==> src/rtl/ped_request_ctrl_if.sv <==
// rtl/ped_request_ctrl_if.sv - button/light-FSM signal bundle for the pedestrian request controller
interface ped_request_ctrl_if;
   logic       btn_n;
   logic       red_active;
   logic       ped_req;
   logic       walk;
   logic       wait_led;
   logic [7:0] req_count;

   modport master (
      output btn_n,
      output red_active,
      input  ped_req,
      input  walk,
      input  wait_led,
      input  req_count
   );

   modport slave (
      input  btn_n,
      input  red_active,
      output ped_req,
      output walk,
      output wait_led,
      output req_count
   );
endinterface

==> src/rtl/ped_request_ctrl.sv <==
// rtl/ped_request_ctrl.sv - pedestrian button sync/debounce, request latch and WALK/cooldown sequencer
module ped_request_ctrl #(
   parameter int unsigned DEBOUNCE_CYCLES = 540000,
   parameter int unsigned WALK_CYCLES     = 135000000,
   parameter int unsigned COOLDOWN_CYCLES = 54000000,
   parameter int          CNT_W           = 32
) (
   input  logic              clk,
   input  logic              rst,
   ped_request_ctrl_if.slave bus
);

   typedef enum logic [1:0] {
      ST_IDLE,
      ST_PENDING,
      ST_WALK,
      ST_COOLDOWN
   } state_t;

   localparam logic [CNT_W-1:0] DB_LAST   = CNT_W'(DEBOUNCE_CYCLES - 1);
   localparam logic [CNT_W-1:0] WALK_LAST = CNT_W'(WALK_CYCLES - 1);
   localparam logic [CNT_W-1:0] CD_LAST   = CNT_W'(COOLDOWN_CYCLES - 1);
   localparam logic [CNT_W-1:0] ONE       = CNT_W'(1);

   logic             sync1;
   logic             sync2;
   logic             pressed;
   logic             btn_stable;
   logic             stable_q;
   logic             press;
   logic [CNT_W-1:0] db_cnt;
   logic             red_q;
   logic             red_rise;

   state_t           state_q;
   state_t           state_d;
   logic [CNT_W-1:0] timer_q;
   logic [CNT_W-1:0] timer_d;
   logic             pend_q;
   logic             pend_d;
   logic [7:0]       cnt_q;
   logic [7:0]       cnt_d;
   logic             ped_req_q;
   logic             ped_req_d;
   logic             walk_q;
   logic             walk_d;

   assign pressed  = ~sync2;
   assign press    = btn_stable & ~stable_q;
   assign red_rise = bus.red_active & ~red_q;

   // Synchroniser idles at 1 so a reset never looks like a held button.
   always_ff @(posedge clk or negedge rst) begin
      if (!rst) begin
         sync1      <= 1'b1;
         sync2      <= 1'b1;
         btn_stable <= 1'b0;
         stable_q   <= 1'b0;
         db_cnt     <= '0;
         red_q      <= 1'b0;
      end else begin
         sync1    <= bus.btn_n;
         sync2    <= sync1;
         stable_q <= btn_stable;
         red_q    <= bus.red_active;
         if (pressed == btn_stable) begin
            db_cnt <= '0;
         end else if (db_cnt == DB_LAST) begin
            btn_stable <= pressed;
            db_cnt     <= '0;
         end else begin
            db_cnt <= db_cnt + ONE;
         end
      end
   end

   always_ff @(posedge clk or negedge rst) begin
      if (!rst) begin
         state_q   <= ST_IDLE;
         timer_q   <= '0;
         pend_q    <= 1'b0;
         cnt_q     <= 8'd0;
         ped_req_q <= 1'b0;
         walk_q    <= 1'b0;
      end else begin
         state_q   <= state_d;
         timer_q   <= timer_d;
         pend_q    <= pend_d;
         cnt_q     <= cnt_d;
         ped_req_q <= ped_req_d;
         walk_q    <= walk_d;
      end
   end

   always_comb begin
      state_d = state_q;
      timer_d = timer_q;
      pend_d  = pend_q;
      cnt_d   = cnt_q;
      case (state_q)
         ST_IDLE: begin
            if (press) begin
               state_d = ST_PENDING;
            end
         end
         // Only a fresh rising edge of RED grants, so a RED already in progress is skipped.
         ST_PENDING: begin
            if (red_rise) begin
               state_d = ST_WALK;
               timer_d = '0;
               cnt_d   = cnt_q + 8'd1;
            end
         end
         ST_WALK: begin
            if (press) begin
               pend_d = 1'b1;
            end
            if ((timer_q == WALK_LAST) || !bus.red_active) begin
               state_d = ST_COOLDOWN;
               timer_d = '0;
            end else begin
               timer_d = timer_q + ONE;
            end
         end
         ST_COOLDOWN: begin
            if (timer_q == CD_LAST) begin
               state_d = (pend_q || press) ? ST_PENDING : ST_IDLE;
               pend_d  = 1'b0;
               timer_d = '0;
            end else begin
               timer_d = timer_q + ONE;
               if (press) begin
                  pend_d = 1'b1;
               end
            end
         end
         default: begin
            state_d = ST_IDLE;
            timer_d = '0;
            pend_d  = 1'b0;
         end
      endcase
      ped_req_d = (state_d == ST_PENDING) || ((state_d == ST_COOLDOWN) && pend_d);
      walk_d    = (state_d == ST_WALK);
   end

   assign bus.ped_req   = ped_req_q;
   assign bus.wait_led  = ped_req_q;
   assign bus.walk      = walk_q;
   assign bus.req_count = cnt_q;

endmodule
==> src/flat_wrapper.sv <==
// flat-port wrapper written by rule: the top's interface ports become plain ports
module ped_request_ctrl_flat 
#(
   parameter int unsigned DEBOUNCE_CYCLES = 540000,
   parameter int unsigned WALK_CYCLES     = 135000000,
   parameter int unsigned COOLDOWN_CYCLES = 54000000,
   parameter int          CNT_W           = 32
)
  (clk, rst, bus_btn_n, bus_red_active, bus_ped_req, bus_walk, bus_wait_led, bus_req_count);
  ped_request_ctrl_if bus_i ();
  input  logic clk;
  input  logic rst;
  input wire logic [$bits(bus_i.btn_n)-1:0] bus_btn_n;
  input wire logic [$bits(bus_i.red_active)-1:0] bus_red_active;
  output wire logic [$bits(bus_i.ped_req)-1:0] bus_ped_req;
  output wire logic [$bits(bus_i.walk)-1:0] bus_walk;
  output wire logic [$bits(bus_i.wait_led)-1:0] bus_wait_led;
  output wire logic [$bits(bus_i.req_count)-1:0] bus_req_count;
  assign bus_i.btn_n = bus_btn_n;
  assign bus_i.red_active = bus_red_active;
  assign bus_ped_req = bus_i.ped_req;
  assign bus_walk = bus_i.walk;
  assign bus_wait_led = bus_i.wait_led;
  assign bus_req_count = bus_i.req_count;
  ped_request_ctrl #(.DEBOUNCE_CYCLES(DEBOUNCE_CYCLES), .WALK_CYCLES(WALK_CYCLES), .COOLDOWN_CYCLES(COOLDOWN_CYCLES), .CNT_W(CNT_W)) u_core (.clk(clk), .rst(rst), .bus(bus_i));
endmodule
==> config.mk <==
export PLATFORM = asap7
export DESIGN_NAME = ped_request_ctrl_flat
export DESIGN_NICKNAME = d
export VERILOG_FILES = /design/src/rtl/ped_request_ctrl_if.sv /design/src/rtl/ped_request_ctrl.sv /design/src/flat_wrapper.sv
export SDC_FILE = /design/constraint.sdc
export NUM_CORES = 1
export LEC_CHECK = 0
export ABC_AREA = 1
export BUFFER_PORTS_ARGS = -buffer_cell BUFx2_ASAP7_75t_R
export CAP_MARGIN = 20
export CORE_MARGIN = 3
export CORE_UTILIZATION = 55
export CORNER = TC
export DETAILED_ROUTE_END_ITERATION = 7
export HOLD_SLACK_MARGIN = 10.0
export PLACE_DENSITY = 0.82
export SYNTH_ARGS = -nofsm -noshare
export SYNTH_HDL_FRONTEND = slang
export SYNTH_SLANG_ARGS = --single-unit
export TNS_END_PERCENT = 10
==> constraint.sdc <==
# times in ps, capacitances in fF
create_clock -name clk -period 790 [get_ports clk]
set_input_delay 79 -clock clk [delete_from_list [all_inputs] [get_ports clk]]
set_output_delay 79 -clock clk [all_outputs]
set_load 1 [all_outputs]
# Yosys cells after proc, flatten, opt, wreduce, memory -nomap -nowiden
# Cells that the tools add are included.
[classes]
n_addsub = 3
n_eq_ne = 11
mux = 15
bitwise = 6
n_reduce_logical = 10
[ops]
columns = ["operator", "n"]
rows = [
  ["$mux W32", 5],
  ["$pmux W32 S3", 1],
  ["$add A32 B1 Y32 const B", 2],
  ["$eq A32 B20 Y1 const B", 1],
  ["$eq A32 B26 Y1 const B", 1],
  ["$eq A32 B28 Y1 const B", 1],
  ["$add A8 B1 Y8 const B", 1],
  ["$eq A2 B2 Y1 const B", 4],
  ["$mux W2", 4],
  ["$pmux W2 S4", 1],
  ["$reduce_and A2 Y1", 3],
  ["$eq A2 B1 Y1 const B", 2],
  ["$not A1 Y1", 4],
  ["$logic_or A1 B1 Y1", 3],
  ["$mux W1", 3],
  ["$reduce_bool A3 Y1", 1],
  ["$and A1 B1 Y1", 2],
  ["$logic_not A2 Y1", 1],
  ["$ne A2 B1 Y1 const B", 1],
  ["$pmux W1 S2", 1],
  ["$eq A1 B1 Y1", 1],
  ["$logic_and A1 B1 Y1", 1],
  ["$logic_not A1 Y1", 1],
]
[totals]
reg_bits = 82
in_bits = 4
out_inout_bits = 11
word_cells = 57

# Longest topological paths before layout
# Gate-level depths: netlist of run 1.
[logic_depth]
ltp_word = 9
ltp_mapped = 11
ltp_nobuf = 10

# Least setup slack after synthesis of run 1
# Ideal clock, no wire load.
[synth_path]
path_type = "reg-to-reg"
startpoint = "register u_core.timer_q[0]"
endpoint = "register u_core.timer_q[11]"
arrival_ps = 295.4
setup_slack_ps = 474.8
path_stages_with_launch = 10
n_path_buf = 1
cell_sequence = "DFFASRHQNx1 > NOR2x2 > NAND2x2 > NOR2x2 > NAND2x1 > OAI21x1 > OAI21x1 > NOR2x2 > BUFx12f > NOR2x2"
[synth_via]
elab_chain_cells = 4
[synth_lines]
columns = ["item", "line", "text"]
rows = [
  ["from (decl)", "ped_request_ctrl.sv:37", "logic [CNT_W-1:0] timer_q;"],
  ["from (signal assigned)", "ped_request_ctrl.sv:87", "timer_q <= timer_d;"],
  ["parallel branches: the longest is 3 deep, another holds $add A32 B1 Y32", "n/a", ""],
  ["$pmux W32 S3 *", "ped_request_ctrl.sv:100", "case (state_q)"],
]
# Every way passes the cells marked *.
# A chain may end at the register's enable or synchronous reset.

# Worst setup path after layout of run 1
[layout_path]
startpoint = "register u_core.state_q[0]"
endpoint = "register u_core.timer_q[13]"
[layout_via]
elab_chain_cells = 3
[layout_lines]
columns = ["item", "line", "text"]
rows = [
  ["from (decl)", "ped_request_ctrl.sv:35", "state_t state_q;"],
  ["from (signal assigned)", "ped_request_ctrl.sv:86", "state_q <= state_d;"],
  ["$eq A2 B1 Y1 or $eq A2 B2 Y1 (tied branches)", "ped_request_ctrl.sv:100", ""],
  ["$ne A2 B1 Y1 (no source line) or $reduce_bool A3 Y1 (tied branches)", "n/a", ""],
  ["$reduce_and A2 Y1 (no source line)", "n/a", ""],
]
# Several ways; a longest one is shown, not always the timed one.

==> flow_summary.ini, run 1 <==
[logic_synthesis]
synth.cell_area_um2 = 77.86
synth_area_leader_cell = DFFASRHQNx1
most_area_consuming_cells_after_synthesis = DFFASRHQNx1 (40%), NOR2x1 (9.2%), NAND2x1 (8.5%)
post_synth_inst_count = 577
postSynthRegisterBits = 82
sequential_area_share_after_synthesis_pct = 39.93
mean_syn_cell_area_um2 = 0.1349
synth_warnings = 1
synth_top_cell_area_share_pct = 39.93
synth_cell_types = 29

[grt]
grt_max_degree = 53
track_usage_pct = 4.894
grt.overflow.total = 0
first_global_vias = 4480
grt_first_pass_wirelength_um = 2118

[timing]
setup_viol_count_final = 0
final.setup_skew_ps = 4.776
timing_worst_slew_pin_value_ps = 234.5
setup_repair_after_global_routing_missed_its_margin = false
report.final.hold_viol_count = 0
timing.fmax_ghz = 2.380
tns_ps = 0
maxSlewHeadroom_pct = 26.71
final.period_utilization_pct = 53.19
postLayoutSetupSlackWorst_ps = 369.8
finalCriticalPeriod_ps = 420.2
timing.final.max_slew_violations = 0

[floorplanning]
floorplan.die.width_um = 17.90
i_o_pins = 15
die_ht_um = 17.90
placementRows = 43
starting_density_pct = 56.71
fp.dieArea_um2 = 320.3
core_um2 = 137.3

[critical_path]
crit-reg2reg-capture = u_core.timer_q[13]
crit_path_max_incr_delay_ps = 123
worstReg2RegStart = u_core.state_q[0]
cp_cell_sequence = OAI21x1, OAI21x1, NOR2x2, NOR3x1
cp_data_arrival_time_ps = 475
crit_required_ps = 845
critPathLaunch = u_core.state_q[0]
worstSetupEndpointType = flop
critical_path.startpoint_type = flop
worst_r2r_path_depth = 4
worst-r2r-setup-slack_ps = 370
path_common_cell = OAI21x1
crit_fanout = 20
critPathCapture = u_core.timer_q[13]
path_type_of_the_worst_setup_path = flop to flop
worst_path_max_delay_cell = OAI21x1

[route]
route.vias.total = 4967
detailedRoute.firstIterationViolations = 135
post-route-drc-count = 0
antenna_violating_nets_remaining = 0
dr_vias_cell = 6.518
wirelength_um = 1266
detail_route.first_pass.iterations = 3
drt-wirelength-per-cell_um = 1.661

[pwr]
pleak_uw = 0.05972
power_density_nw_per_um2 = 2706
vdd_ir_drop_max_uv = 1108

[final_layout]
register_area_um2 = 31.08
layout-drive-gt1-share_pct = 17.90
diodes = 0
layout_commonest_cell = INVx1
most-common-layout-cells = INVx1 (89), NOR2x1 (82), DFFASRHQNx1 (82), TIEHIx1 (82), NAND2x1 (76)
syn_to_final_growth_pct = 9.382
fillerInstances = 711
multiInputGateArea_um2 = 41.23
final_nets = 676

[cts]
htreeDepth = 3
ctsResizeCount = 0
clock-root-buffer = BUFx4
clock_buffers_created_by_tritoncts = 9
path_clk_slew_ps = 24
tritoncts_clock_tree = done
ctsLongestPathBuffers = 2
numClockSinks = 82
clock_latency_ps = 65

[place]
detailed_place_hpwl_um = 956.2
place_worst_setup_slack_ps = 375.5
io_buffer_count = 14
routability_driven_placement_congestion_ratio = 0.5474

[run]
maxCapViolCount = 0

[run_status]
outcome = finished, final reports clean

[min_path]
hold_path_class = input pin to flop
[cells in the mapped netlist, drive strengths merged]
master / instances
NAND2: 78
AND2: 24
AND3: 40
BUF: 13
DFFASRHQN: 82
NOR3: 8
XNOR2: 4
NAND3: 11
OR4: 1
AOI21: 14
OR3: 9
NOR2: 99
AND4: 14
INV: 92
OAI21: 28
AO21: 14
TIEHI: 1
XOR2: 27
OA21: 10
OAI22: 8
[worst min-delay path by stage]
stage	slack (ps)	endpoint	cells past startpoint	startpoint
after detailed placement	50	u_core.sync2	1	u_core.sync1
final	20	u_core.red_q	1	bus_red_active
after global routing	14	u_core.red_q	1	bus_red_active
after CTS	11	u_core.sync1	1	bus_btn_n
after global placement	50	u_core.sync2	1	u_core.sync1
after floorplan	47	u_core.sync2	1	u_core.sync1
[where the power goes]
part	internal (uW)	leakage, uW	total, uW	switching (uW)
clock network	28.4	0.00176	70.9	42.5
registers	87.7	0.0122	98.7	11.0
logic	24.4	0.0458	60.8	36.4
[cell type report]
class                           instances  area share, %
Inverter                               92          4.777
Multi-Input combinational cell        389          48.42
Tie cell                               82          4.212
Timing Repair Buffer                   16          1.387
Sequential cell                        82          36.50
Clock inverter                          4         0.3938
Clock buffer                           11          1.370
Tap cell                               86          2.945
[per-layer routing]
metal | vias to the layer above | GRT usage (%) | wire, um
M1 | 1912 | - | -
M2 | 2777 | 12.24 | 522
M3 | 252 | 9.109 | 603
M4 | 26 | 1.009 | 111
M5 | 0 | 1.446 | 28
M6 | 0 | 0 | 0
M7 | - | 0 | 0
[state kept, by name, indices dropped and copies added (netlist names)]
register and count:
u_core.stable_q 1, u_core.state_q 2, u_core.db_cnt 32, u_core.bus.ped_req 1
u_core.timer_q 32, u_core.btn_stable 1, u_core.sync1 1, u_core.bus.req_count 8
u_core.sync2 1, u_core.pend_q 1, u_core.bus.walk 1, u_core.red_q 1
[timing repair]
| item | in CTS | in global routing |
|---|---|---|
| endpoints found under the hold margin | 0 | 1 |
| hold buffers | 0 | 1 |
| setup buffers | 0 | 0 |
| endpoints found under the setup margin | 0 | 0 |
[worst max-delay path: cells and delay by family (launching register included)]
family | cells | cell delay [ps]
simple gates | 2 | 110
compound gates | 2 | 195
flops | 1 | 95
[kinds of logic after synthesis]
group / after synthesis / synth area share [%]
AO/OA/AOI/OAI: 74 / 10.67
XOR/XNOR: 31 / 6.386
buffers and inverters: 105 / 7.060
flip-flops: 82 / 39.93
other: 1 / 0.05618
AND/OR/NAND/NOR: 284 / 35.90
[stage by stage]
| step | util (%) | hold WS [ps] | std cells | cell area [um^2] | total power (uW) |
|---|---|---|---|---|---|
| after global placement | 60.88 | 49.89 | 746 | 83.59 | 160.9 |
| after floorplan | - | 46.63 | 658 | 81.40 | 155.7 |
| final | 62.03 | 19.67 | 762 | 85.16 | 230.4 |
| after CTS | 61.97 | 11.01 | 761 | 85.09 | 231.4 |
| after detailed placement | 60.88 | 50.25 | 746 | 83.59 | 162.1 |
| after global routing | 62.03 | 14.29 | 762 | 85.16 | 239.4 |
(Power assumes the default switching activity.)
==> run 2, diff against run 1 <==
==> constraint.sdc (replaced) <==
# times in ps, capacitances in fF
create_clock -name clk -period 410 [get_ports clk]
set_input_delay 41 -clock clk [delete_from_list [all_inputs] [get_ports clk]]
set_output_delay 41 -clock clk [all_outputs]
set_load 1 [all_outputs]
==> run 2 against run 1 <==
Effect of this change:
- combinational power up 97%
- non-clock buffer count up 9
- die area unchanged
- critical path type unchanged
- sequential cell count unchanged
- highest routed layer unchanged
- worst setup slack worse by 330 ps
==> flow_summary.ini, run 2 (synthesis gave the netlist of run 1 again) <==
[grt]
grt_first_pass_wirelength_um = 2192
grt_max_degree = 44
first_global_vias = 4729
track_usage_pct = 5.062
grt.overflow.total = 0

[critical_path]
worst_r2r_path_depth = 8
crit_required_ps = 455
cp_data_arrival_time_ps = 414
path_common_cell = NOR2x2
path_type_of_the_worst_setup_path = flop to flop
worstSetupEndpointType = flop
worst-r2r-setup-slack_ps = 41
critPathLaunch = u_core.timer_q[0]
worstReg2RegStart = u_core.timer_q[0]
crit-reg2reg-capture = u_core.timer_q[13]
critical_path.startpoint_type = flop
crit_fanout = 13
crit_path_max_incr_delay_ps = 87
worst_path_max_delay_cell = DFFASRHQNx1
cp_cell_sequence = NOR2x2, NAND2x2, NOR2x2, NAND2x1, OAI21x1, OAI21x1, NOR2x2, NOR3x1

[min_path]
hold-path-endpoint = u_core.red_q
hold_path_class = input pin to flop
holdCritStartpoint = bus_red_active
hold-path-cell-count = 3

[pwr]
vdd_ir_drop_max_uv = 1789
p_clk_share_pct = 32.3
combinationalPowerShare_pct = 26.2
net_switching_power_of_the_design_uw = 184.0
share_seq_of_total_power_pct = 41.4
power_density_nw_per_um2 = 5302
swShare_pct = 40.22
internal_power_uw = 273.4
total_power_uw = 457.5
pleak_uw = 0.06097

[route]
wirelength_um = 1298
post-route-drc-count = 0
route.vias.total = 4998
drt-wirelength-per-cell_um = 1.681
dr_vias_cell = 6.474
antenna_violating_nets_remaining = 0
detailedRoute.firstIterationViolations = 110
detail_route.first_pass.iterations = 4

[final_layout]
final-instance-count-excl-fill = 772
fillerInstances = 688
multiInputGateArea_um2 = 41.23
diodes = 0
most-common-layout-cells = INVx1 (89), NOR2x1 (82), DFFASRHQNx1 (82), TIEHIx1 (82), NAND2x1 (76)
layout-drive-gt1-share_pct = 19.10
final_nets = 685
layout_commonest_cell = INVx1
syn_to_final_growth_pct = 10.82
register_area_um2 = 31.08

[place]
dp_cells = 750
detailed_place_hpwl_um = 1003
io_buffer_count = 14
routability_driven_placement_congestion_ratio = 0.5450

[cts]
numClockSinks = 82
clock_latency_ps = 66
htreeDepth = 3
clock-root-buffer = BUFx4
path_clk_slew_ps = 27
clock_buffers_created_by_tritoncts = 9
tritoncts_clock_tree = done
ctsLongestPathBuffers = 2
ctsResizeCount = 0

[timing]
timing_worst_slew_pin_value_ps = 198.1
timing.fmax_ghz = 2.708
timing.final.max_slew_violations = 0
setup_viol_count_final = 0
final.period_utilization_pct = 90.07
report.final.hold_viol_count = 0
setup_repair_after_global_routing_missed_its_margin = false
finalCriticalPeriod_ps = 369.3
maxSlewHeadroom_pct = 38.10
tns_ps = 0
final.setup_skew_ps = 4.775

[run_status]
outcome = finished, final reports clean

[floorplanning]
starting_density_pct = 56.71
die_ht_um = 17.90
fp.dieArea_um2 = 320.3
floorplan.die.width_um = 17.90
placementRows = 43
core_um2 = 137.3
i_o_pins = 15

[run]
maxCapViolCount = 0
-- run 2: cell types whose count changed in the layout (fill, tap and decap cells not counted) --
| cell | before | now |
|---|---|---|
| INVx4 | 1 | 2 |
| BUFx3 | 1 | 5 |
| INVx6 | 0 | 1 |
| CKINVDCx6p67 | 0 | 1 |
| INVx3 | 2 | 1 |
| BUFx2 | 16 | 20 |
-- run 2: per-stage QoR --
step	setup WS (ps)	area [um^2]	hold WS, ps	utilization, %
after global placement	58.42	83.94	46.67	61.13
after global routing	27.50	86.28	13.38	62.84
after CTS	46.03	86.28	15.37	62.84
after detailed placement	48.56	83.94	47.06	61.13
final	40.70	86.28	17.56	62.84
after floorplan	94.83	81.40	14.33	-
-- run 2: power by group through the flow --
stage | clock network (uW) | logic, uW | registers (uW)
2_1_floorplan | 0 | 109 | 191
3_3_place_gp | 0 | 117 | 194
3_5_place_dp | 0 | 119 | 195
4_1_cts | 150 | 120 | 190
5_1_grt | 157 | 127 | 191
6_report | 148 | 120 | 189
-- run 2: layout make-up --
type | instances | area share (%)
well taps | 86 | 2.906
flip-flops and latches | 82 | 36.03
clock inverters | 6 | 0.9463
repair buffers | 25 | 2.197
multi-input cells | 389 | 47.79
clock buffers | 10 | 1.267
tie cells | 82 | 4.157
inverters | 92 | 4.714
-- run 2: per-layer routing --
layer	vias to the layer above	wire, um	global-route usage [%]
M1	1932	-	-
M2	2784	525	12.07
M3	257	637	9.905
M4	25	110	1.045
M5	0	25	1.546
M6	0	0	0
M7	-	0	0
-- run 2: critical path: cells and delay by family, from the launching register on --
kind | cells | cell delay, ps
AND/OR/NAND/NOR | 6 | 188
AO/OA/AOI/OAI | 2 | 66
flip-flops | 1 | 87
-- run 2: timing repair --
item | in CTS | in global routing
setup buffers | 0 | 0
hold endpoints to repair | 7 | 0
hold buffers | 6 | 0
-- run 2: worst max path at each step --
stage,endpoint
finish,u_core.timer_q[13]
global route,u_core.timer_q[13]
CTS,u_core.timer_q[6]
detailed placement,u_core.timer_q[30]
global placement,u_core.timer_q[13]
floorplan,u_core.timer_q[11]
==> run 3, diff against run 2 <==
--- a/config.mk
+++ b/config.mk
@@ -13,7 +13,7 @@
 export CORNER = TC
 export DETAILED_ROUTE_END_ITERATION = 7
 export HOLD_SLACK_MARGIN = 10.0
-export PLACE_DENSITY = 0.82
+export PLACE_DENSITY = 0.75
 export SYNTH_ARGS = -nofsm -noshare
 export SYNTH_HDL_FRONTEND = slang
 export SYNTH_SLANG_ARGS = --single-unit
==> run 3 against run 2 <==
Effect of this change:
- power shrank 1.3%
- non-clock buffer count is the same
- combinational power hardly changed
- sequential cell count is the same
- critical endpoint unchanged
- highest routed layer unchanged
==> flow_summary.ini, run 3 (synthesis gave the netlist of run 1 again) <==
[run_status]
outcome = finished, final reports clean

[floorplanning]
floorplan.die.width_um = 17.90
fp.dieArea_um2 = 320.3
starting_density_pct = 56.71
core_um2 = 137.3
placementRows = 43
die_ht_um = 17.90
i_o_pins = 15

[pwr]
pleak_uw = 0.06093
share_seq_of_total_power_pct = 42.0
p_clk_share_pct = 31.4
internal_power_uw = 273.3
combinationalPowerShare_pct = 26.5
net_switching_power_of_the_design_uw = 178.3
vdd_ir_drop_max_uv = 1917
power_density_nw_per_um2 = 5239
swShare_pct = 39.47

[cts]
cts_hold_buffers = 6
path_clk_slew_ps = 26
clock_latency_ps = 65
tritoncts_clock_tree = done
clock-root-buffer = BUFx4
clock_buffers_created_by_tritoncts = 9
numClockSinks = 82
cts.repair_timing.setup_buffer_count = 0
ctsLongestPathBuffers = 2
htreeDepth = 3
ctsResizeCount = 0

[critical_path]
worstReg2RegStart = u_core.timer_q[0]
worst_path_max_delay_cell = DFFASRHQNx1
worstSetupEndpointType = flop
critPathCapture = u_core.timer_q[13]
worst-r2r-setup-slack_ps = 45
path_type_of_the_worst_setup_path = flop to flop
critical_path.startpoint_type = flop
cp.buffers_inverters = 0
crit_fanout = 13
crit-reg2reg-capture = u_core.timer_q[13]
critPathLaunch = u_core.timer_q[0]
crit_required_ps = 455
path_common_cell = NOR2x2
crit_path_max_incr_delay_ps = 87
worst_r2r_path_depth = 8
cp_data_arrival_time_ps = 410
critical_path_cell_count = 8
cp_cell_sequence = NOR2x2, NAND2x2, NOR2x2, NAND2x1, OAI21x1, OAI21x1, NOR2x2, NOR3x1
path_delay_family = simple AND/OR/NAND/NOR gates

[timing]
timing_worst_slew_pin_value_ps = 174.9
tns_ps = 0
final.period_utilization_pct = 89.03
final.setup_skew_ps = 4.477
timing.fmax_ghz = 2.740
finalCriticalPeriod_ps = 365.0
maxSlewHeadroom_pct = 45.35
setup_repair_after_global_routing_missed_its_margin = false
fin_worst_hold_slack_ps = 13.14
timing.final.max_slew_violations = 0
report.final.hold_viol_count = 0
setup_viol_count_final = 0

[grt]
first_global_vias = 4759
grt.overflow.total = 0
grt_first_pass_wirelength_um = 2240
track_usage_pct = 5.178
grt_max_degree = 37

[route]
dr_vias_cell = 6.393
route.vias.total = 4929
post-route-drc-count = 0
detail_route.first_pass.iterations = 3
antenna_violating_nets_remaining = 0
wirelength_um = 1319
drt-wirelength-per-cell_um = 1.711
detailedRoute.firstIterationViolations = 115

[final_layout]
syn_to_final_growth_pct = 10.73
most-common-layout-cells = INVx1 (89), NOR2x1 (82), DFFASRHQNx1 (82), TIEHIx1 (82), NAND2x1 (76)
final_nets = 685
layout-drive-gt1-share_pct = 18.98
diodes = 0
layout_commonest_cell = INVx1
final_util_pct = 62.79

[place]
io_buffer_count = 14
detailed_place_hpwl_um = 1021
routability_driven_placement_congestion_ratio = 0.5511

[run]
maxCapViolCount = 0

[min_path]
hold_path_class = input pin to async pin
-- run 3: cell count changes in the layout (fill, tap and decap cells not counted), sizes merged --
cell | previous run | this run
INV | 97 | 96
-- run 3: worst min-delay path by stage --
stage | from | end | slack (ps) | cells after the start
after CTS | bus_red_active | u_core.red_q | 14 | 3
after floorplan | rst | u_core.sync1 | 14 | 0
after global routing | bus_red_active | u_core.red_q | 12 | 3
final | rst | u_core.timer_q[25] | 13 | 2
after global placement | bus_btn_n | u_core.sync1 | 47 | 1
after detailed placement | bus_btn_n | u_core.sync1 | 47 | 1
-- run 3: per-stage QoR --
step / worst slack (ps) / total power [uW] / std cells / area, um^2
2_1_floorplan: 94.83 / 299.9 / 658 / 81.40
3_3_place_gp: 55.83 / 312.1 / 750 / 84.00
3_5_place_dp: 47.05 / 313.8 / 750 / 84.00
4_1_cts: 44.79 / 454.5 / 771 / 86.21
5_1_grt: 28.60 / 469.5 / 771 / 86.21
6_report: 45.00 / 451.7 / 771 / 86.21
-- run 3: power by group through the flow --
stage	clock, uW	sequential (uW)	combinational [uW]
floorplan	0	191	109
global placement	0	194	118
detailed placement	0	195	119
CTS	144	190	121
global route	151	191	127
finish	142	190	120
-- run 3: worst register-to-register path: cells and delay by family (launching register included) --
family	cells	stage delay (ps)
flip-flops	1	87
AND/OR/NAND/NOR	6	194
AO/OA/AOI/OAI	2	64
-- run 3: layout make-up --
| class | count | area (um^2) |
|---|---|---|
| timing repair buffer | 25 | 1.954 |
| inverter | 92 | 4.068 |
| multi-input combinational | 389 | 41.23 |
| clock inverter | 5 | 0.6561 |
| fill | 755 | 51.09 |
| tap | 86 | 2.508 |
| sequential | 82 | 31.08 |
| tie | 82 | 3.587 |
| clock buffer | 10 | 1.123 |
-- run 3: layer usage --
layer	vias up	wire length [um]	track usage [%]
M7	-	0	0
M6	0	0	0
M5	0	26	1.396
M4	25	95	0.9721
M3	217	684	11.11
M2	2757	513	11.45
M1	1930	-	-
